<file path="src/rtl/circle_pkg.sv">
// circle_pkg: shared types and constants for the midpoint circle/arc plotter.
// State encoding, octant ordering and mask-bit positions live here so the
// top level and the octant mapper agree on a single definition.
package circle_pkg;

  // Control states of the plotter.
  typedef enum logic [2:0] {
    ST_IDLE  = 3'd0,
    ST_INIT  = 3'd1,
    ST_CHECK = 3'd2,
    ST_PLOT  = 3'd3,
    ST_STEP  = 3'd4,
    ST_DONE  = 3'd5
  } state_t;

  // Octant visiting order: index k in PLOT draws the octant named here.
  localparam logic [2:0] OCT_1 = 3'd0;
  localparam logic [2:0] OCT_2 = 3'd1;
  localparam logic [2:0] OCT_4 = 3'd2;
  localparam logic [2:0] OCT_3 = 3'd3;
  localparam logic [2:0] OCT_5 = 3'd4;
  localparam logic [2:0] OCT_6 = 3'd5;
  localparam logic [2:0] OCT_8 = 3'd6;
  localparam logic [2:0] OCT_7 = 3'd7;
  localparam logic [2:0] OCT_LAST = OCT_7;

  // oct_mask bit positions, one per octant, in the same visiting order.
  localparam logic [7:0] MASK_OCT_1 = 8'h01;
  localparam logic [7:0] MASK_OCT_2 = 8'h02;
  localparam logic [7:0] MASK_OCT_4 = 8'h04;
  localparam logic [7:0] MASK_OCT_3 = 8'h08;
  localparam logic [7:0] MASK_OCT_5 = 8'h10;
  localparam logic [7:0] MASK_OCT_6 = 8'h20;
  localparam logic [7:0] MASK_OCT_8 = 8'h40;
  localparam logic [7:0] MASK_OCT_7 = 8'h80;

  // Larger of two widths; used to size the signed coordinate datapath.
  function automatic int max_w(input int a, input int b);
    return (a > b) ? a : b;
  endfunction

endpackage

</file>
<file path="src/rtl/circle_octant_map.sv">
// circle_octant_map: purely combinational reflection of the first-octant
// offset pair (offset_x, offset_y) about the centre into the octant selected
// by oct_idx. Coordinates are signed and two bits wider than the widest
// operand, so centre +/- offset can never overflow; on_screen reports
// whether the resulting point lies inside the visible area.
module circle_octant_map
  import circle_pkg::*;
#(
  parameter int X_W      = 8,
  parameter int Y_W      = 7,
  parameter int R_W      = 8,
  parameter int SCREEN_W = 160,
  parameter int SCREEN_H = 120,
  parameter int XS_W     = max_w(X_W, R_W) + 2,
  parameter int YS_W     = max_w(Y_W, R_W) + 2
) (
  input  logic [2:0]              oct_idx,
  input  logic [X_W-1:0]          centre_x,
  input  logic [Y_W-1:0]          centre_y,
  input  logic [R_W-1:0]          offset_x,
  input  logic [R_W-1:0]          offset_y,
  output logic signed [XS_W-1:0]  x,
  output logic signed [YS_W-1:0]  y,
  output logic                    on_screen
);

  logic signed [XS_W-1:0] cx_s;
  logic signed [XS_W-1:0] ox_x_s;
  logic signed [XS_W-1:0] oy_x_s;
  logic signed [YS_W-1:0] cy_s;
  logic signed [YS_W-1:0] ox_y_s;
  logic signed [YS_W-1:0] oy_y_s;

  // Zero-extend all unsigned operands into the signed coordinate domain.
  assign cx_s   = $signed({{(XS_W-X_W){1'b0}}, centre_x});
  assign ox_x_s = $signed({{(XS_W-R_W){1'b0}}, offset_x});
  assign oy_x_s = $signed({{(XS_W-R_W){1'b0}}, offset_y});
  assign cy_s   = $signed({{(YS_W-Y_W){1'b0}}, centre_y});
  assign ox_y_s = $signed({{(YS_W-R_W){1'b0}}, offset_x});
  assign oy_y_s = $signed({{(YS_W-R_W){1'b0}}, offset_y});

  // Reflect the offset pair into the octant being drawn this cycle.
  always_comb begin
    x = cx_s;
    y = cy_s;
    case (oct_idx)
      OCT_1: begin x = cx_s + ox_x_s; y = cy_s + oy_y_s; end
      OCT_2: begin x = cx_s + oy_x_s; y = cy_s + ox_y_s; end
      OCT_4: begin x = cx_s - ox_x_s; y = cy_s + oy_y_s; end
      OCT_3: begin x = cx_s - oy_x_s; y = cy_s + ox_y_s; end
      OCT_5: begin x = cx_s - ox_x_s; y = cy_s - oy_y_s; end
      OCT_6: begin x = cx_s - oy_x_s; y = cy_s - ox_y_s; end
      OCT_8: begin x = cx_s + ox_x_s; y = cy_s - oy_y_s; end
      OCT_7: begin x = cx_s + oy_x_s; y = cy_s - ox_y_s; end
      default: begin x = cx_s; y = cy_s; end
    endcase
  end

  // Negative values are caught by the sign bit before the upper-bound compare.
  assign on_screen = !x[XS_W-1] && !y[YS_W-1] &&
                     (x < $signed(XS_W'(SCREEN_W))) &&
                     (y < $signed(YS_W'(SCREEN_H)));

endmodule

</file>
<file path="src/rtl/circle_arc.sv">
// circle_arc: midpoint circle / arc plotter for a small VGA frame buffer.
// A request latches centre, radius, colour and octant mask, then walks the
// first-octant midpoint algorithm, spending exactly eight PLOT cycles per
// iteration (one per octant) so timing is independent of mask and clipping.
// Optional build macro CIRCLE_CLIP_EN: off-screen pixels are suppressed
// (vga_plot=0) instead of being wrapped to X_W/Y_W bits.
module circle_arc
  import circle_pkg::*;
#(
  parameter int X_W      = 8,
  parameter int Y_W      = 7,
  parameter int R_W      = 8,
  parameter int SCREEN_W = 160,
  parameter int SCREEN_H = 120
) (
  input  logic            clk,
  input  logic            rst_n,
  input  logic            start,
  input  logic [X_W-1:0]  centre_x,
  input  logic [Y_W-1:0]  centre_y,
  input  logic [R_W-1:0]  radius,
  input  logic [2:0]      colour,
  input  logic [7:0]      oct_mask,
  output logic            done,
  output logic [X_W-1:0]  vga_x,
  output logic [Y_W-1:0]  vga_y,
  output logic [2:0]      vga_colour,
  output logic            vga_plot
);

  localparam int XS_W = max_w(X_W, R_W) + 2;
  localparam int YS_W = max_w(Y_W, R_W) + 2;
  localparam int CW   = R_W + 3;

  state_t                 state_r;
  state_t                 state_next_s;

  logic [X_W-1:0]         cx_r;
  logic [Y_W-1:0]         cy_r;
  logic [R_W-1:0]         rad_r;
  logic [2:0]             col_r;
  logic [7:0]             mask_r;

  logic [R_W-1:0]         offset_x_r;
  logic [R_W-1:0]         offset_y_r;
  logic signed [CW-1:0]   crit_r;
  logic [2:0]             oct_idx_r;

  logic [R_W-1:0]         oy_inc_s;
  logic [R_W-1:0]         ox_next_s;
  logic                   crit_le0_s;
  logic signed [CW-1:0]   delta_s;
  logic signed [CW-1:0]   crit_step_s;
  logic signed [CW-1:0]   crit_init_s;

  logic signed [XS_W-1:0] px_s;
  logic signed [YS_W-1:0] py_s;
  logic                   on_screen_s;
  logic                   pix_en_s;
  logic                   unused_s;

  // State register.
  always_ff @(posedge clk or negedge rst_n) begin
    if (!rst_n) begin
      state_r <= ST_IDLE;
    end else begin
      state_r <= state_next_s;
    end
  end

  // Next-state decode; DONE waits for start to drop so a held start cannot retrigger.
  always_comb begin
    state_next_s = state_r;
    case (state_r)
      ST_IDLE: begin
        if (start) state_next_s = ST_INIT;
        else       state_next_s = ST_IDLE;
      end
      ST_INIT:  state_next_s = ST_CHECK;
      ST_CHECK: begin
        if (offset_y_r <= offset_x_r) state_next_s = ST_PLOT;
        else                          state_next_s = ST_DONE;
      end
      ST_PLOT: begin
        if (oct_idx_r == OCT_LAST) state_next_s = ST_STEP;
        else                       state_next_s = ST_PLOT;
      end
      ST_STEP:  state_next_s = ST_CHECK;
      ST_DONE: begin
        if (!start) state_next_s = ST_IDLE;
        else        state_next_s = ST_DONE;
      end
      default:  state_next_s = ST_IDLE;
    endcase
  end

  // Midpoint decision arithmetic for the STEP update and the INIT seed.
  always_comb begin
    oy_inc_s   = offset_y_r + {{(R_W-1){1'b0}}, 1'b1};
    crit_le0_s = crit_r[CW-1] || (crit_r == {CW{1'b0}});
    if (crit_le0_s) begin
      ox_next_s = offset_x_r;
    end else if (offset_x_r == {R_W{1'b0}}) begin
      // Only reachable with radius 0; holding at zero still ends the loop.
      ox_next_s = offset_x_r;
    end else begin
      ox_next_s = offset_x_r - {{(R_W-1){1'b0}}, 1'b1};
    end
    if (crit_le0_s) begin
      delta_s = $signed({{(CW-R_W){1'b0}}, oy_inc_s});
    end else begin
      delta_s = $signed({{(CW-R_W){1'b0}}, oy_inc_s}) -
                $signed({{(CW-R_W){1'b0}}, ox_next_s});
    end
    crit_step_s = crit_r + (delta_s <<< 1) + $signed({{(CW-1){1'b0}}, 1'b1});
    crit_init_s = $signed({{(CW-1){1'b0}}, 1'b1}) -
                  $signed({{(CW-R_W){1'b0}}, rad_r});
  end

  // Request latch, offsets, decision variable and octant counter.
  always_ff @(posedge clk or negedge rst_n) begin
    if (!rst_n) begin
      cx_r       <= {X_W{1'b0}};
      cy_r       <= {Y_W{1'b0}};
      rad_r      <= {R_W{1'b0}};
      col_r      <= 3'd0;
      mask_r     <= 8'h00;
      offset_x_r <= {R_W{1'b0}};
      offset_y_r <= {R_W{1'b0}};
      crit_r     <= {CW{1'b0}};
      oct_idx_r  <= 3'd0;
    end else begin
      case (state_r)
        ST_IDLE: begin
          if (start) begin
            cx_r   <= centre_x;
            cy_r   <= centre_y;
            rad_r  <= radius;
            col_r  <= colour;
            mask_r <= oct_mask;
          end
        end
        ST_INIT: begin
          offset_y_r <= {R_W{1'b0}};
          offset_x_r <= rad_r;
          crit_r     <= crit_init_s;
        end
        ST_CHECK: oct_idx_r <= OCT_1;
        ST_PLOT:  oct_idx_r <= oct_idx_r + 3'd1;
        ST_STEP: begin
          offset_y_r <= oy_inc_s;
          offset_x_r <= ox_next_s;
          crit_r     <= crit_step_s;
        end
        default: begin
          oct_idx_r <= oct_idx_r;
        end
      endcase
    end
  end

  circle_octant_map #(
    .X_W      (X_W),
    .Y_W      (Y_W),
    .R_W      (R_W),
    .SCREEN_W (SCREEN_W),
    .SCREEN_H (SCREEN_H),
    .XS_W     (XS_W),
    .YS_W     (YS_W)
  ) u_octant_map (
    .oct_idx   (oct_idx_r),
    .centre_x  (cx_r),
    .centre_y  (cy_r),
    .offset_x  (offset_x_r),
    .offset_y  (offset_y_r),
    .x         (px_s),
    .y         (py_s),
    .on_screen (on_screen_s)
  );

`ifdef CIRCLE_CLIP_EN
  assign pix_en_s = mask_r[oct_idx_r] & on_screen_s;
`else
  assign pix_en_s = mask_r[oct_idx_r];
`endif

  // Upper coordinate bits only matter for the on-screen test.
  assign unused_s = ^{on_screen_s, px_s[XS_W-1:X_W], py_s[YS_W-1:Y_W]};

  // Registered pixel bus and completion flag.
  always_ff @(posedge clk or negedge rst_n) begin
    if (!rst_n) begin
      done       <= 1'b0;
      vga_plot   <= 1'b0;
      vga_x      <= {X_W{1'b0}};
      vga_y      <= {Y_W{1'b0}};
      vga_colour <= 3'd0;
    end else begin
      done <= (state_next_s == ST_DONE);
      if (state_r == ST_PLOT) begin
        vga_plot   <= pix_en_s;
        vga_x      <= px_s[X_W-1:0];
        vga_y      <= py_s[Y_W-1:0];
        vga_colour <= col_r;
      end else begin
        vga_plot   <= 1'b0;
      end
    end
  end

endmodule

</file>
<file path="config.mk">
export PLATFORM = ihp-sg13g2
export DESIGN_NAME = circle_arc
export DESIGN_NICKNAME = d
export VERILOG_FILES = /design/src/rtl/circle_pkg.sv /design/src/rtl/circle_octant_map.sv /design/src/rtl/circle_arc.sv
export SDC_FILE = /design/constraint.sdc
export NUM_CORES = 1
export LEC_CHECK = 0
export BUFFER_PORTS_ARGS = -buffer_cell sg13g2_buf_1
export CORE_AREA = 18 18 204 207
export DETAILED_ROUTE_END_ITERATION = 8
export DIE_AREA = 0 0 222 225
export MAX_ROUTING_LAYER = Metal4
export SLEW_MARGIN = 20
export SYNTH_ARGS = -nofsm -noshare
export SYNTH_HDL_FRONTEND = slang
export SYNTH_SLANG_ARGS = --single-unit
export TNS_END_PERCENT = 30
</file>
<file path="constraint.sdc">
create_clock -name clk -period 4.9 [get_ports clk]
set_input_delay 0.49 -clock clk [delete_from_list [all_inputs] [get_ports clk]]
set_output_delay 0.49 -clock clk [all_outputs]
set_load 0.03 [all_outputs]
</file>
<file path="ihp-sg13g2_excerpts/config.mk">
# From ihp-sg13g2/config.mk (excerpt)
# The design's config.mk overrides what is set with ?=.
export DONT_USE_CELLS += \
sg13g2_lgcp_1 \
sg13g2_sighold \
sg13g2_slgcp_1 \
sg13g2_dfrbp_2
export CORE_MARGIN ?= 17.5
export PLACE_DENSITY ?= 0.65
export MIN_ROUTING_LAYER    ?= Metal2
export MAX_ROUTING_LAYER    ?= Metal5
</file>
<file path="ihp-sg13g2_excerpts/tech.lef">
# From ihp-sg13g2/lef/sg13g2_tech.lef (excerpt)
LAYER Metal1
  TYPE ROUTING ;
  DIRECTION HORIZONTAL ;
  PITCH 0.42 ;
  WIDTH 0.16 ;
END Metal1
LAYER Metal2
  TYPE ROUTING ;
  DIRECTION VERTICAL ;
  PITCH 0.48 ;
  WIDTH 0.20 ;
END Metal2
LAYER Metal3
  TYPE ROUTING ;
  DIRECTION HORIZONTAL ;
  PITCH 0.42 ;
  WIDTH 0.20 ;
END Metal3
LAYER Metal4
  TYPE ROUTING ;
  DIRECTION VERTICAL ;
  PITCH 0.48 ;
  WIDTH 0.20 ;
END Metal4
LAYER Metal5
  TYPE ROUTING ;
  DIRECTION HORIZONTAL ;
  PITCH 0.42 ;
  WIDTH 0.20 ;
END Metal5
# From ihp-sg13g2/lef/sg13g2_stdcell.lef (excerpt)
SITE CoreSite
  CLASS CORE ;
  SIZE 0.48 BY 3.78 ;
END CoreSite
</file>
<file path="ihp-sg13g2_excerpts/setRC.tcl">
# From ihp-sg13g2/setRC.tcl (excerpt)
# Resistance in kohm and capacitance in pF, per um of wire. Final timing uses extracted values instead.
set_layer_rc -layer Metal2 -resistance 2.53519E-03 -capacitance 1.69121E-04
set_layer_rc -layer Metal3 -resistance 1.54329E-03 -capacitance 1.82832E-04
set_layer_rc -layer Metal4 -resistance 6.31424E-04 -capacitance 1.66454E-04
set_layer_rc -layer Metal5 -resistance 6.84051E-04 -capacitance 8.57431E-05
set_wire_rc -signal -resistance 2.07259E-03 -capacitance 1.73072E-04
set_wire_rc -clock -resistance 2.48603E-03 -capacitance 1.44812E-04
</file>
<file path="ihp-sg13g2_excerpts/cells.lib">
/* Excerpt of the cell library that the flow read, with its values unchanged. Cells: for some kinds
   of gate, the type with the most instances after synthesis of run 1. Some cells of the worst setup
   path after synthesis of run 1 are included. Delay tables are given for some arcs of that path.
   Where several tables fit an arc's edges, the slowest sets its delay; tables that set no delay on
   this path are left out. The other tables are samples, cut to their first index points. Everything
   else is left out. */
/* ihp-sg13g2/lib/sg13g2_stdcell_typ_1p20V_25C.lib */
library (sg13g2_stdcell_typ_1p20V_25C) {
  delay_model : table_lookup;
  capacitive_load_unit (1,pf);
  leakage_power_unit : "1pW";
  time_unit : "1ns";
  voltage_unit : "1V";
  nom_temperature : 25;
  nom_voltage : 1.2;
  operating_conditions (sg13g2_stdcell_typ_1p20V_25C) {
    process : 1;
    temperature : 25;
    voltage : 1.2;
  }
  power_lut_template (POWER_7x7ds1) {
    variable_1 : input_transition_time;
    variable_2 : total_output_net_capacitance;
  }
  lu_table_template (TIMING_DELAY_7x7ds1) {
    variable_1 : input_net_transition;
    variable_2 : total_output_net_capacitance;
  }
  power_lut_template (passive_POWER_7x1ds1) {
    variable_1 : input_transition_time;
  }
  cell (sg13g2_a221oi_1) {
    area : 14.5152;
    pin (Y) {
      direction : "output";
      function : "!((A1*A2)+(B1*B2)+C1)";
      timing () {
        related_pin : "A1";
        timing_sense : negative_unate;
        timing_type : combinational;
        when : "(A2 * B1 * !B2 * !C1)";
        cell_rise (TIMING_DELAY_7x7ds1) {
          index_1 ("0.0186, 0.0966, 0.174, 0.3294, 0.6408, 1.263, 2.5074");
          index_2 ("0.001, 0.0234, 0.039, 0.0648, 0.108, 0.18, 0.3");
          values ( \
            "0.10679, 0.30735, 0.444921, 0.671691, 1.05128, 1.68375, 2.7378", \
            "0.135137, 0.3378, 0.475713, 0.703604, 1.08316, 1.71695, 2.77014", \
            "0.154811, 0.360753, 0.498959, 0.72667, 1.1073, 1.73988, 2.79421", \
            "0.183059, 0.401952, 0.541986, 0.770378, 1.15091, 1.784, 2.83895", \
            "0.219355, 0.471195, 0.61993, 0.854234, 1.2376, 1.87153, 2.92674", \
            "0.256057, 0.574737, 0.74316, 0.998888, 1.39894, 2.04265, 3.09675", \
            "0.29415, 0.717137, 0.92849, 1.22462, 1.67253, 2.3567, 3.43885" \
          );
        }
      }
    }
    pin (A1) {
      direction : "input";
      capacitance : 0.00296655;
    }
    pin (A2) {
      direction : "input";
      capacitance : 0.00300247;
    }
    pin (B1) {
      direction : "input";
      capacitance : 0.00292453;
    }
    pin (B2) {
      direction : "input";
      capacitance : 0.00302059;
    }
    pin (C1) {
      direction : "input";
      capacitance : 0.0028559;
    }
  }
  cell (sg13g2_buf_1) {
    area : 7.2576;
    cell_leakage_power : 110.317;
    pin (X) {
      direction : "output";
      function : "A";
    }
    pin (A) {
      direction : "input";
      capacitance : 0.00226339;
    }
  }
  cell (sg13g2_dfrbpq_1) {
    area : 48.9888;
    cell_leakage_power : 510.516;
    pin (Q) {
      direction : "output";
      function : "IQ";
    }
    pin (CLK) {
      direction : "input";
      capacitance : 0.00276968;
      internal_power () {
        rise_power (passive_POWER_7x1ds1) {
          index_1 ("0.0186, 0.0966, 0.174");
          values ( \
            "0.0110468, 0.0106605, 0.0106869" \
          );
        }
      }
    }
    pin (D) {
      direction : "input";
      capacitance : 0.00141962;
    }
    pin (RESET_B) {
      direction : "input";
      capacitance : 0.00508666;
    }
    ff (IQ,IQN) {
      clear : "RESET_B'";
      clocked_on : "CLK";
      next_state : "D";
    }
  }
  cell (sg13g2_nand2_1) {
    area : 7.2576;
    cell_leakage_power : 81.2456;
    pin (Y) {
      direction : "output";
      function : "!(A*B)";
    }
    pin (A) {
      direction : "input";
      capacitance : 0.00288593;
    }
    pin (B) {
      direction : "input";
      capacitance : 0.00297812;
    }
  }
  cell (sg13g2_nor2_1) {
    area : 7.2576;
    cell_leakage_power : 82.9235;
    pin (Y) {
      direction : "output";
      function : "!(A+B)";
    }
    pin (A) {
      direction : "input";
      capacitance : 0.00304068;
    }
    pin (B) {
      direction : "input";
      capacitance : 0.00291906;
    }
  }
  cell (sg13g2_nor4_2) {
    area : 21.7728;
    pin (Y) {
      direction : "output";
      function : "!(A+B+C+D)";
      timing () {
        related_pin : "C";
        timing_sense : negative_unate;
        timing_type : combinational;
        cell_rise (TIMING_DELAY_7x7ds1) {
          index_1 ("0.0186, 0.0966, 0.174, 0.3294, 0.6408, 1.263, 2.5074");
          index_2 ("0.001, 0.0468, 0.078, 0.1296, 0.216, 0.36, 0.6");
          values ( \
            "0.0914896, 0.366506, 0.550948, 0.855455, 1.36546, 2.2153, 3.6316", \
            "0.115165, 0.392629, 0.577629, 0.883228, 1.39341, 2.24354, 3.6603", \
            "0.13108, 0.416917, 0.602156, 0.908036, 1.41844, 2.26848, 3.6865", \
            "0.153907, 0.466131, 0.653109, 0.959166, 1.47017, 2.32141, 3.73868", \
            "0.184139, 0.555214, 0.753106, 1.06475, 1.57717, 2.42881, 3.84633", \
            "0.230443, 0.693614, 0.92144, 1.25852, 1.78741, 2.64101, 4.05772", \
            "0.308915, 0.898428, 1.17894, 1.57503, 2.16212, 3.05847, 4.48963" \
          );
        }
      }
    }
    pin (A) {
      direction : "input";
      capacitance : 0.00575888;
    }
    pin (B) {
      direction : "input";
      capacitance : 0.00571716;
    }
    pin (C) {
      direction : "input";
      capacitance : 0.00567206;
    }
    pin (D) {
      direction : "input";
      capacitance : 0.00553397;
    }
  }
  cell (sg13g2_o21ai_1) {
    area : 9.072;
    cell_leakage_power : 126.64;
    pin (Y) {
      direction : "output";
      function : "!((A1+A2)*B1)";
      internal_power () {
        related_pin : "B1";
        rise_power (POWER_7x7ds1) {
          index_1 ("0.0186, 0.0966");
          index_2 ("0.001, 0.0234, 0.039");
          values ( \
            "0.00172614, 0.00224959, 0.00224182", \
            "0.00156982, 0.00200902, 0.00204874" \
          );
        }
      }
    }
    pin (A1) {
      direction : "input";
      capacitance : 0.00337155;
    }
    pin (A2) {
      direction : "input";
      capacitance : 0.0033406;
    }
    pin (B1) {
      direction : "input";
      capacitance : 0.00320963;
    }
  }
}
</file>
; ---- Cells and area after synthesis of run 1, for the excerpt's cell types
[synth_cell_usage]
columns = lib_cell, count, area_um2
row1 = o21ai_1, 97, 880.0
row2 = dfrbpq_1, 87, 4262.0
row3 = nand2_1, 82, 595.1
row4 = buf_1, 67, 486.3
row5 = nor2_1, 63, 457.2
row6 = a221oi_1, 18, 261.3
row7 = nor4_2, 2, 43.5
row8 = other types (27), 425, 4925.6
row9 = total, 841, 11911.0

; ---- Slew, load and delay along the worst setup path after synthesis of run 1
; Ideal clock, no wire load.
[synth_launch]
kind = register to register
launch_clk_at_ns = 0.0000
[synth_path_arcs]
columns = lib_cell, arc, edges, input_slew_ns, output_load_pF, cell_delay_ns
row1 = dfrbpq_1, CLK -> Q, rise -> fall, 0.0000, 0.0084, 0.1635
row2 = buf_8, A -> X, fall -> fall, 0.0358, 0.0209, 0.0782
row3 = nor4_2, C -> Y, fall -> rise, 0.0240, 0.0134, 0.1678
row4 = nand3_1, C -> Y, rise -> fall, 0.1742, 0.0036, 0.1170
row5 = buf_4, A -> X, fall -> fall, 0.0732, 0.0293, 0.1084
row6 = a221oi_1, A1 -> Y, fall -> rise, 0.0385, 0.0139, 0.2302
row7 = a21oi_2, A1 -> Y, rise -> fall, 0.2410, 0.0148, 0.1350
row8 = o21ai_1, A2 -> Y, fall -> rise, 0.0974, 0.0173, 0.2074
row9 = a22oi_1, A2 -> Y, rise -> fall, 0.2069, 0.0077, 0.1410
row10 = nand2b_1, A_N -> Y, fall -> fall, 0.0914, 0.0036, 0.1037
row11 = buf_4, A -> X, fall -> fall, 0.0380, 0.0231, 0.0872
row12 = mux2_1, S -> X, fall -> fall, 0.0331, 0.0026, 0.1185
row13 = or4_1, A -> X, fall -> fall, 0.0348, 0.0056, 0.2094
row14 = or3_1, B -> X, fall -> fall, 0.0503, 0.0055, 0.1545
row15 = and2_1, B -> X, fall -> fall, 0.0419, 0.0030, 0.0771
row16 = a221oi_1, B2 -> Y, fall -> rise, 0.0216, 0.0116, 0.2030
row17 = a21o_1, B1 -> X, rise -> rise, 0.2126, 0.0025, 0.1204
row18 = and4_1, B -> X, rise -> rise, 0.0326, 0.0014, 0.1344
[synth_capture]
arrival_time_ns = 2.5568
t_required_ns = 4.7801
setup_slack_ns = 2.2233

==> impl_metrics.json, run 1 <==
{
  "post_drt_via_cell_ratio": 6.79,
  "timing.clock.skew_ns": 0.00560,
  "fin_crit_sh": 0.691,
  "largest_net_degree_at_the_start_of_global_routing": 17,
  "die_x_um": 222,
  "outcome": "finished, violations left",
  "cts.root.buffer_cell": "buf_8",
  "hold_path_end": "vga_y[3]",
  "syn-cell-area_um2": 11900,
  "cts_post_setup_buffers_inserted": 0,
  "cts_num_sinks": 87,
  "grt_remaining_overflow": 0,
  "drive_gt1_frac": 0.0261,
  "cp_max_fo": 6,
  "cts_inserted_buffers": 17,
  "layout.core_utilization": 0.379,
  "netlist_top_cells_count": "o21ai_1 (97), dfrbpq_1 (87), nand2_1 (82)",
  "floorplan.die.height_um": 225,
  "yosys.cell_count.top_type": "o21ai_1",
  "clkLatencyLatePin_ns": 0.30,
  "top_level_ports": 57,
  "groute.usage.overall": 0.0885,
  "total_power_w": 0.00410,
  "ys_ff_latch": 87,
  "power.static_leakage_nw": 1400,
  "timing_worst_slew_pin_value_ns": 0.382,
  "regToRegEndpoint": "crit_r[9]",
  "dpl.hpwl_um": 19400,
  "timing.rr.start": "crit_r[8]",
  "min_path_cells": 2,
  "fp-row-count": 49,
  "gp_congestion": 0.620,
  "fin_worst_setup_slack_ns": 1.51,
  "irDropWorstVdd_v": 0.00438,
  "clkTransAtPathRegs_ns": 0.03,
  "dr_wl_metal4_um": 1110,
  "post_synth_inst_count": 841,
  "postCtsResizedCells": 0,
  "netlist.area_leader.share": 0.358,
  "drt_wl_total_um": 24200,
  "floorplan.initialDensity": 0.346,
  "core_region_area_um2": 34400,
  "synth.yosys.seq_area_share": 0.358,
  "power_per_cell_area_nw_per_um2": 314,
  "worstPathArrival_ns": 3.56,
  "antenna_cells_inserted": 0,
  "worst_hold_startpoint": "vga_y[3]",
  "synthesis.area_per_instance_um2": 14.2,
  "fin_setup_tns_ns": 0,
  "required_ns": 5.07,
  "critPathKind": "flop to flop",
  "finalSetupViolCount": 0,
  "cts_tree": "done",
  "multi_input_comb_area_um2": 6910,
  "drc_errors": 0,
  "area.sequential_um2": 4260,
  "grt_use_metal4": 0,
  "buffer_ports.inserted": 56,
  "design.final.nets": 949,
  "failed_checks": "fanout limit",
  "antenna_found_initial": 0,
  "maxSlewHeadroom": 0.848,
  "drt-pass1-iter-count": 5,
  "prevailing_post_synth_register_cell": "dfrbpq_1",
  "first_pass_grt_wire_length_um": 38700,
  "detailroute.via_count": 6240,
  "reg2reg_depth": 15,
  "floorplan.die_area_um2": 50000,
  "tapCellCount": 0,
  "synth.net_count": 878,
  "report.final.slew_viol_count": 0,
  "synth_cell_types": 34,
  "hold_path.class": "flop to flop",
  "route.antenna.remaining_nets": 0,
  "area_growth_pct": 9.52,
  "cts.hold.buffers_added": 0,
  "fill_cells": 2193,
  "synth_top_area_cell": "dfrbpq_1",
  "synth_area_leaders": "dfrbpq_1 (36%), mux2_1 (7.5%), o21ai_1 (7.4%), xnor2_1 (6.1%), nand2_1 (5.0%)",
  "routedWlPerCell_um": 26.4,
  "fanout_violations": 1,
  "metal3_wl_post_dr_um": 11100,
  "timing.final.hold_violations": 0,
  "time_the_worst_path_needs_with_i_o_delays_and_setup_ns": 3.39,
  "most_used_layer_global_route": "Metal2",
  "max_cap_viols": 0,
  "rsz0062_at_grt": "no",
  "cp-end-kind": "flop",
  "cts_htree_levels": 4,
  "route.layer.metal2.wl_um": 12100,
  "drt_iter0_markers": 364,
  "worst_setup_path_start_kind": "flop",
  "maxClockFrequency_ghz": 0.295,
  "cts-root-to-sink-buffers": 2,
  "rrSetupSlack_ns": 1.51,
  "preCtsSetupSlack_ns": 1.61,
  "via_count_of_the_first_global_routing_pass": 6134,
  "synth.yosys.warnings": 1,
  "groute.layer.metal2.usage": 0.153,
  "metal3_usage": 0.108
}
[cells in the final DEF, fill, tap and decap left out, drive strengths merged, types with 19 or more instances in the layout]
master,n
nor4,19
inv,40
buf,142
mux2,49
dfrbpq,87
o21ai,97
nand2,83
nand3,30
a21oi,63
nor3,41
nor2,63
xnor2,50
[cell type report]
cell class,count,share of cell area
flip-flops and latches,87,0.327
clock buffers,17,0.0574
clock inverters,9,0.00376
inverters,31,0.0129
repair buffers,125,0.0695
multi-input cells,650,0.530
[per-layer routing]
layer / share of wire / up-vias
Metal2: 0.50 / 2882
Metal4: 0.046 / 0
Metal3: 0.46 / 195
Metal1: - / 3163
Metal5: 0 / -
[registers in the layout, indices dropped and copies added, names as in the netlist]
| signal | flops |
|---|---|
| vga_colour | 3 |
| vga_plot | 1 |
| vga_x | 8 |
| col_r | 3 |
| done | 1 |
| cx_r | 8 |
| mask_r | 8 |
| vga_y | 7 |
| rad_r | 8 |
| offset_x_r | 8 |
| state_r | 3 |
| cy_r | 7 |
| crit_r | 11 |
| offset_y_r | 8 |
| oct_idx_r | 3 |
[worst max-delay path, cell delays in order (launching register included)]
cell	delay, ns
dfrbpq_1	0.23
nor4_2	0.27
nand3_1	0.25
buf_1	0.17
a221oi_1	0.33
nand2b_1	0.17
a21oi_1	0.08
nor4_1	0.23
nand2_1	0.14
a221oi_1	0.36
nor2_1	0.13
o21ai_1	0.19
a21oi_2	0.12
a221oi_1	0.31
a21o_1	0.14
and4_1	0.15
[how the worst max path moves through the flow]
stage                     startpoint        end  depth (start not counted)
after floorplan            crit_r[8]  crit_r[9]                         17
after global placement     crit_r[5]  crit_r[9]                         15
after detailed placement   crit_r[8]  crit_r[9]                         15
after CTS                  crit_r[8]  crit_r[9]                         15
after global routing       crit_r[8]  crit_r[9]                         15
final                      crit_r[8]  crit_r[9]                         15
[metrics by stage]
| step | instances | hold slack (ns) | area, um^2 |
|---|---|---|---|
| after global routing | 919 | 0.296 | 13000 |
| after CTS | 919 | 0.283 | 13000 |
| after detailed placement | 893 | 0.275 | 12200 |
| final | 919 | 0.281 | 13000 |
| after global placement | 893 | 0.271 | 12200 |
| after floorplan | 841 | 0.273 | 11900 |
[cells by family (layout without fill, tap and decap cells)]
group | Yosys count | after routing | share of synthesized area
AO/OA/AOI/OAI | 210 | 210 | 0.177
XOR/XNOR | 66 | 66 | 0.0804
buffers and inverters | 104 | 182 | 0.0622
flip-flops | 87 | 87 | 0.358
multiplexers | 51 | 51 | 0.0810
AND/OR/NAND/NOR | 323 | 323 | 0.241
[power by group]
| part | internal, W | switching, W | total (W) |
|---|---|---|---|
| registers | 0.00140 | 0.000174 | 0.00157 |
| clock network | 0.000494 | 0.000231 | 0.000726 |
| logic | 0.000739 | 0.00106 | 0.00180 |
Power figures use the tool's default switching activity.
==> run 2: changes to the inputs <==
ABC_AREA = 1   (was unset)
CORE_AREA = 18 18 189 192   (was 18 18 204 207)
DIE_AREA = 0 0 207 210   (was 0 0 222 225)
clock period = 2.77 ns   (was 4.9 ns; I/O delays follow)
==> impl_metrics.json, run 2 <==
{
  "routedWlPerCell_um": 24.2,
  "floorplan.die_area_um2": 43500,
  "netlist_top_cells_count": "nand2_1 (103), dfrbpq_1 (87), nor2_1 (72)",
  "syn-cell-area_um2": 10100,
  "first_pass_grt_wire_length_um": 30900,
  "largest_net_degree_at_the_start_of_global_routing": 17,
  "total_power_w": 0.00641,
  "crit_path_top_delay_cell": "dfrbpq_2",
  "drc_errors": 0,
  "report.final.slew_viol_count": 0,
  "cts_inserted_buffers": 17,
  "netlist.area_leader.share": 0.424,
  "synthesis.area_per_instance_um2": 14.5,
  "most_flops_register": "crit_r",
  "hold_path.class": "input port to flop",
  "cp-end-kind": "flop",
  "synth_top_area_cell": "dfrbpq_1",
  "cp_max_fo": 6,
  "timing.clock.skew_ns": 0.0231,
  "power.static_leakage_nw": 1150,
  "maxSlewHeadroom": 0.827,
  "detailroute.via_count": 4852,
  "cts_tree": "done",
  "via_count_of_the_first_global_routing_pass": 4966,
  "critPathKind": "flop to flop",
  "route.antenna.remaining_nets": 0,
  "post_synth_inst_count": 694,
  "fanout_violations": 1,
  "die_x_um": 207,
  "dpl.hpwl_um": 15700,
  "metal3_wl_post_dr_um": 9030,
  "drt_wl_total_um": 19700,
  "maxClockFrequency_ghz": 0.387,
  "buffer_ports.inserted": 56,
  "drt-pass1-iter-count": 4,
  "worst_setup_path_start_kind": "flop",
  "floorplan.initialDensity": 0.347,
  "clkLatencyLatePin_ns": 0.31,
  "cts_htree_levels": 4,
  "cts-root-to-sink-buffers": 2,
  "cts.root.buffer_cell": "buf_8",
  "critical_path.top_delay_family": "simple AND/OR/NAND/NOR gates",
  "critPathMaxStageDelay_ns": 0.21,
  "layout.core_utilization": 0.394,
  "synth.yosys.warnings": 1,
  "fill_cells": 1875,
  "fin_worst_setup_slack_ns": 0.189,
  "tapCellCount": 0,
  "clkTransAtPathRegs_ns": 0.03,
  "synth.yosys.seq_area_share": 0.424,
  "gp_congestion": 0.604,
  "max_cap_viols": 0,
  "grt_remaining_overflow": 0,
  "fin_crit_sh": 0.932,
  "groute.usage.overall": 0.0849,
  "dr_wl_metal4_um": 666,
  "preCtsSetupSlack_ns": 0.0814,
  "post_drt_via_cell_ratio": 5.96,
  "antenna_found_initial": 0,
  "largest_register_ffs": 11,
  "synth_cell_types": 33,
  "cts_num_sinks": 87,
  "finalSetupViolCount": 0,
  "fp-row-count": 45,
  "antenna_cells_inserted": 0,
  "failed_checks": "fanout limit",
  "critical_path.cell_chain": "nor2_2 > nand3_1 > nor3_2 > nand3_1 > buf_4 > nand2_2 > inv_4 > a22oi_1 > xor2_1 > nand2_2 > nand2_2 > nand2_2 > nand2_2 > a21oi_1 > o21ai_1 > nand3_1 > nand2_2 > nand2_2 > nand2_1 > nand3_1 > nand3_1 > nand2_1 > nand3_1 > a21oi_2",
  "synth.net_count": 731,
  "synth_area_leaders": "dfrbpq_1 (42%), nand2_1 (7.4%), xnor2_1 (6.3%), nor2_1 (5.2%), mux2_1 (4.7%)",
  "ys_ff_latch": 87,
  "fin_worst_hold_slack_ns": 0.146,
  "finalNonFillerCells": 814,
  "design.final.nets": 844,
  "crit_path_frequent_cell": "nand2_2",
  "yosys.cell_count.top_type": "nand2_1",
  "final_cell_mix": "buf_1 (123), nand2_1 (103), dfrbpq_1 (85)",
  "timing.final.hold_violations": 0,
  "prevailing_post_synth_register_cell": "dfrbpq_1",
  "top_level_ports": 57,
  "time_the_worst_path_needs_with_i_o_delays_and_setup_ns": 2.58,
  "core_region_area_um2": 29000,
  "cts.hold.buffers_added": 0,
  "outcome": "finished, violations left",
  "numPlacedInstances": 769,
  "floorplan.die.height_um": 210,
  "required_ns": 2.94,
  "power_per_cell_area_nw_per_um2": 562,
  "route.layer.metal2.wl_um": 9990,
  "final_common_cell": "buf_1",
  "drive_gt1_frac": 0.0627,
  "irDropWorstVdd_v": 0.0120,
  "drt_iter0_markers": 185,
  "area_growth_pct": 13.4,
  "timing_worst_slew_pin_value_ns": 0.435,
  "worstPathBufferInverterCount": 2,
  "worstPathArrival_ns": 2.75
}
-- run 2: what timing repair did --
action | 4_1_cts | 5_1_grt
setup buffers | 0 | 19
resized for setup | 0 | 3
setup endpoints to repair | 0 | 4
-- run 2: cells by family (layout without fill, tap and decap cells) --
| group | count (synthesis) | count (layout) | synth area share |
|---|---|---|---|
| and+or+nand+nor | 269 | 269 | 0.219 |
| muxes | 26 | 26 | 0.0469 |
| DFF | 87 | 87 | 0.424 |
| buffers and inverters | 106 | 226 | 0.0788 |
| xor gates and xnor gates | 57 | 57 | 0.0822 |
| AOI/OAI and AO/OA | 149 | 149 | 0.149 |
-- run 2: final cells by class --
class,instances,area [um^2],share of cell area
clock inverters,9,49.0,0.00429
flip-flops and latches,87,4270,0.374
repair buffers,124,907,0.0795
inverters,76,435,0.0382
clock buffers,17,749,0.0657
multi-input cells,501,5010,0.439
-- run 2: routing by layer --
| layer | vias to the layer above | global-route usage | part of all wire |
|---|---|---|---|
| Metal5 | - | - | 0 |
| Metal2 | 2154 | 0.145 | 0.51 |
| Metal3 | 93 | 0.104 | 0.46 |
| Metal1 | 2605 | - | - |
| Metal4 | 0 | 0.000599 | 0.034 |
-- run 2: report_power, final --
part	internal (W)	switching (W)
sequential	0.00243	0.000241
clock	0.000874	0.000401
combinational	0.000993	0.00147
-- run 2: tightest hold or removal path: cells and delay by family --
| kind | cells | cell delay (ns) |
|---|---|---|
| AOI/OAI and AO/OA | 1 | 0.03 |
| buffers and inverters | 1 | 0.05 |
| and+or+nand+nor | 1 | 0.06 |
-- run 2: worst paths after layout --
kind / from / to / slack [ns] / cells after the start
max: offset_x_r[0] / crit_r[10] / 0.19 / 24
min: centre_x[2] / cx_r[2] / 0.15 / 3
max reg2reg: offset_x_r[0] / crit_r[10] / 0.19 / 24
min reg2reg: col_r[2] / vga_colour[2] / 0.29 / 2
max in group asynchronous: rst_n / offset_y_r[1] / 1.76 / 4
min in group asynchronous: rst_n / crit_r[8] / 0.31 / 1
-- run 2: metrics by stage --
| stage | TNS, ns | area (um^2) |
|---|---|---|
| CTS | 0 | 11300 |
| floorplan | 0 | 10100 |
| global placement | 0 | 10500 |
| detailed placement | 0 | 10500 |
| finish | 0 | 11400 |
| global route | -0.0318 | 11400 |
==> run 3: changes to the inputs <==
ABC_AREA = unset   (was 1)
CORE_AREA = 18 18 240 177   (was 18 18 189 192)
DIE_AREA = 0 0 258 195   (was 0 0 207 210)
SKIP_LAST_GASP = 1   (was unset)
==> impl_metrics.json, run 3 (same netlist as run 1, synthesis figures left out) <==
{
  "worstPathArrival_ns": 2.97,
  "design.final.nets": 1031,
  "die_x_um": 258,
  "groute.usage.overall": 0.0949,
  "antenna_found_initial": 0,
  "floorplan.die.height_um": 195,
  "numPlacedInstances": 965,
  "route.antenna.remaining_nets": 0,
  "area_growth_pct": 15.2,
  "clkLatencyLatePin_ns": 0.29,
  "crit_path_top_delay_cell": "or4_1",
  "report.final.slew_viol_count": 0,
  "fin_worst_setup_slack_ns": -0.0343,
  "cts_tree": "done",
  "worstPathBufferInverterCount": 4,
  "cts-root-to-sink-buffers": 2,
  "critical_path.cell_chain": "nor4_2 > nand3_1 > buf_2 > a221oi_1 > buf_2 > a21oi_2 > o21ai_1 > a22oi_1 > nand2b_2 > buf_8 > mux2_1 > or4_1 > or3_1 > and2_1 > a221oi_1 > buf_2 > a221oi_1 > a21oi_1",
  "dpl.hpwl_um": 21600,
  "cts_htree_levels": 4,
  "fin_worst_hold_slack_ns": 0.168,
  "top_level_ports": 57,
  "critPathKind": "flop to flop",
  "cp-end-kind": "flop",
  "hold_path.class": "input port to flop",
  "time_the_worst_path_needs_with_i_o_delays_and_setup_ns": 2.80,
  "cts_num_sinks": 87,
  "drc_errors": 0,
  "first_pass_grt_wire_length_um": 41400,
  "clock_power_share": 0.170,
  "fanout_violations": 1,
  "preCtsSetupSlack_ns": -0.0797,
  "rsz0062_at_grt": "yes",
  "clkTransAtPathRegs_ns": 0.03,
  "fin_crit_sh": 1.01,
  "sw_frac_of_total": 0.365,
  "finalSetupViolCount": 2,
  "final_cell_mix": "buf_1 (195), o21ai_1 (97), dfrbpq_1 (85)",
  "power.share.sequential": 0.362,
  "maxClockFrequency_ghz": 0.357,
  "cts.hold.buffers_added": 0,
  "power.static_leakage_nw": 1360,
  "worst_setup_path_start_kind": "flop",
  "critPathMaxStageDelay_ns": 0.23,
  "max_cap_viols": 0,
  "cts_inserted_buffers": 17,
  "grt_remaining_overflow": 0,
  "timing.final.hold_violations": 0,
  "final_common_cell": "buf_1",
  "layout.core_utilization": 0.399,
  "power_per_cell_area_nw_per_um2": 558,
  "drt_wl_total_um": 26800,
  "critical_path.top_delay_family": "simple AND/OR/NAND/NOR gates",
  "largest_register_ffs": 11,
  "buffer_ports.inserted": 56,
  "placed_cell_area_um2": 12800,
  "core_region_area_um2": 34400,
  "timing_worst_slew_pin_value_ns": 0.378,
  "power_switching_w": 0.00280,
  "cell_internal_pwr_w": 0.00486,
  "most_flops_register": "crit_r",
  "failed_checks": "fanout limit, setup timing",
  "floorplan.die_area_um2": 50300,
  "drt-pass1-iter-count": 4,
  "maxSlewHeadroom": 0.849,
  "post_drt_via_cell_ratio": 6.42,
  "finalNonFillerCells": 1001,
  "detailroute.via_count": 6429,
  "gp_congestion": 0.654,
  "comb_power_share": 0.468,
  "final_area_um2": 13700,
  "floorplan.initialDensity": 0.347,
  "routedWlPerCell_um": 26.8,
  "drt_iter0_markers": 267,
  "tapCellCount": 0,
  "drive_gt1_frac": 0.0450,
  "largest_net_degree_at_the_start_of_global_routing": 17,
  "required_ns": 2.94,
  "irDropWorstVdd_v": 0.00811,
  "antenna_cells_inserted": 0,
  "fp-row-count": 41,
  "cp_max_fo": 5,
  "cts.root.buffer_cell": "buf_8",
  "timing.clock.skew_ns": 0.00394,
  "outcome": "finished, violations left",
  "via_count_of_the_first_global_routing_pass": 6628
}
-- run 3: worst paths after layout --
path / start / end / slack, ns / depth (start not counted)
min in group asynchronous: rst_n / mask_r[0] / 0.38 / 2
worst min register to register: vga_y[5] / vga_y[5] / 0.28 / 2
worst max-delay path: crit_r[7] / crit_r[10] / -0.03 / 18
worst max register to register: crit_r[7] / crit_r[10] / -0.03 / 18
worst min-delay path: radius[5] / rad_r[5] / 0.17 / 2
max in group asynchronous: rst_n / rad_r[1] / 1.87 / 4
-- run 3: cell type report --
cell class / instances / area (um^2)
fill: 2178 / 20600
multi-input combinational: 650 / 6950
sequential: 87 / 4270
timing repair buffer: 207 / 1540
clock buffer: 17 / 749
inverter: 31 / 169
clock inverter: 9 / 49.0
-- run 3: worst reg2reg max path, stage by stage (launching register included) --
cell	delay, ns
dfrbpq_2	0.19
nor4_2	0.18
nand3_1	0.19
buf_2	0.14
a221oi_1	0.16
buf_2	0.13
a21oi_2	0.09
o21ai_1	0.17
a22oi_1	0.13
nand2b_2	0.14
buf_8	0.09
mux2_1	0.12
or4_1	0.23
or3_1	0.17
and2_1	0.08
a221oi_1	0.20
buf_2	0.14
a221oi_1	0.07
a21oi_1	0.08
-- run 3: power by group through the flow --
stage / sequential (W) / combinational [W] / clock, W
6_report: 0.00277 / 0.00359 / 0.00130
5_1_grt: 0.00282 / 0.00394 / 0.00136
4_1_cts: 0.00277 / 0.00350 / 0.00132
3_5_place_dp: 0.00279 / 0.00345 / 0
3_3_place_gp: 0.00278 / 0.00339 / 0
2_1_floorplan: 0.00277 / 0.00249 / 0
-- run 3: repair_timing --
action,CTS,global route
pin swaps,5,17
resized for setup,4,11
setup endpoints to repair,3,5
setup buffers,2,9
-- run 3: routing by layer --
layer   part of all wire  global-route usage  wire [um]
Metal2              0.44               0.136      11700
Metal3              0.54               0.138      14500
Metal4             0.023                   0        620
Metal5                 0                   -          0
-- run 3: per-stage QoR --
stage	TNS [ns]	total power, W
final	-0.0506	0.00766
after global routing	-0.587	0.00812
after CTS	-0.000338	0.00759
after detailed placement	-0.149	0.00624
after global placement	0	0.00617
after floorplan	0	0.00526
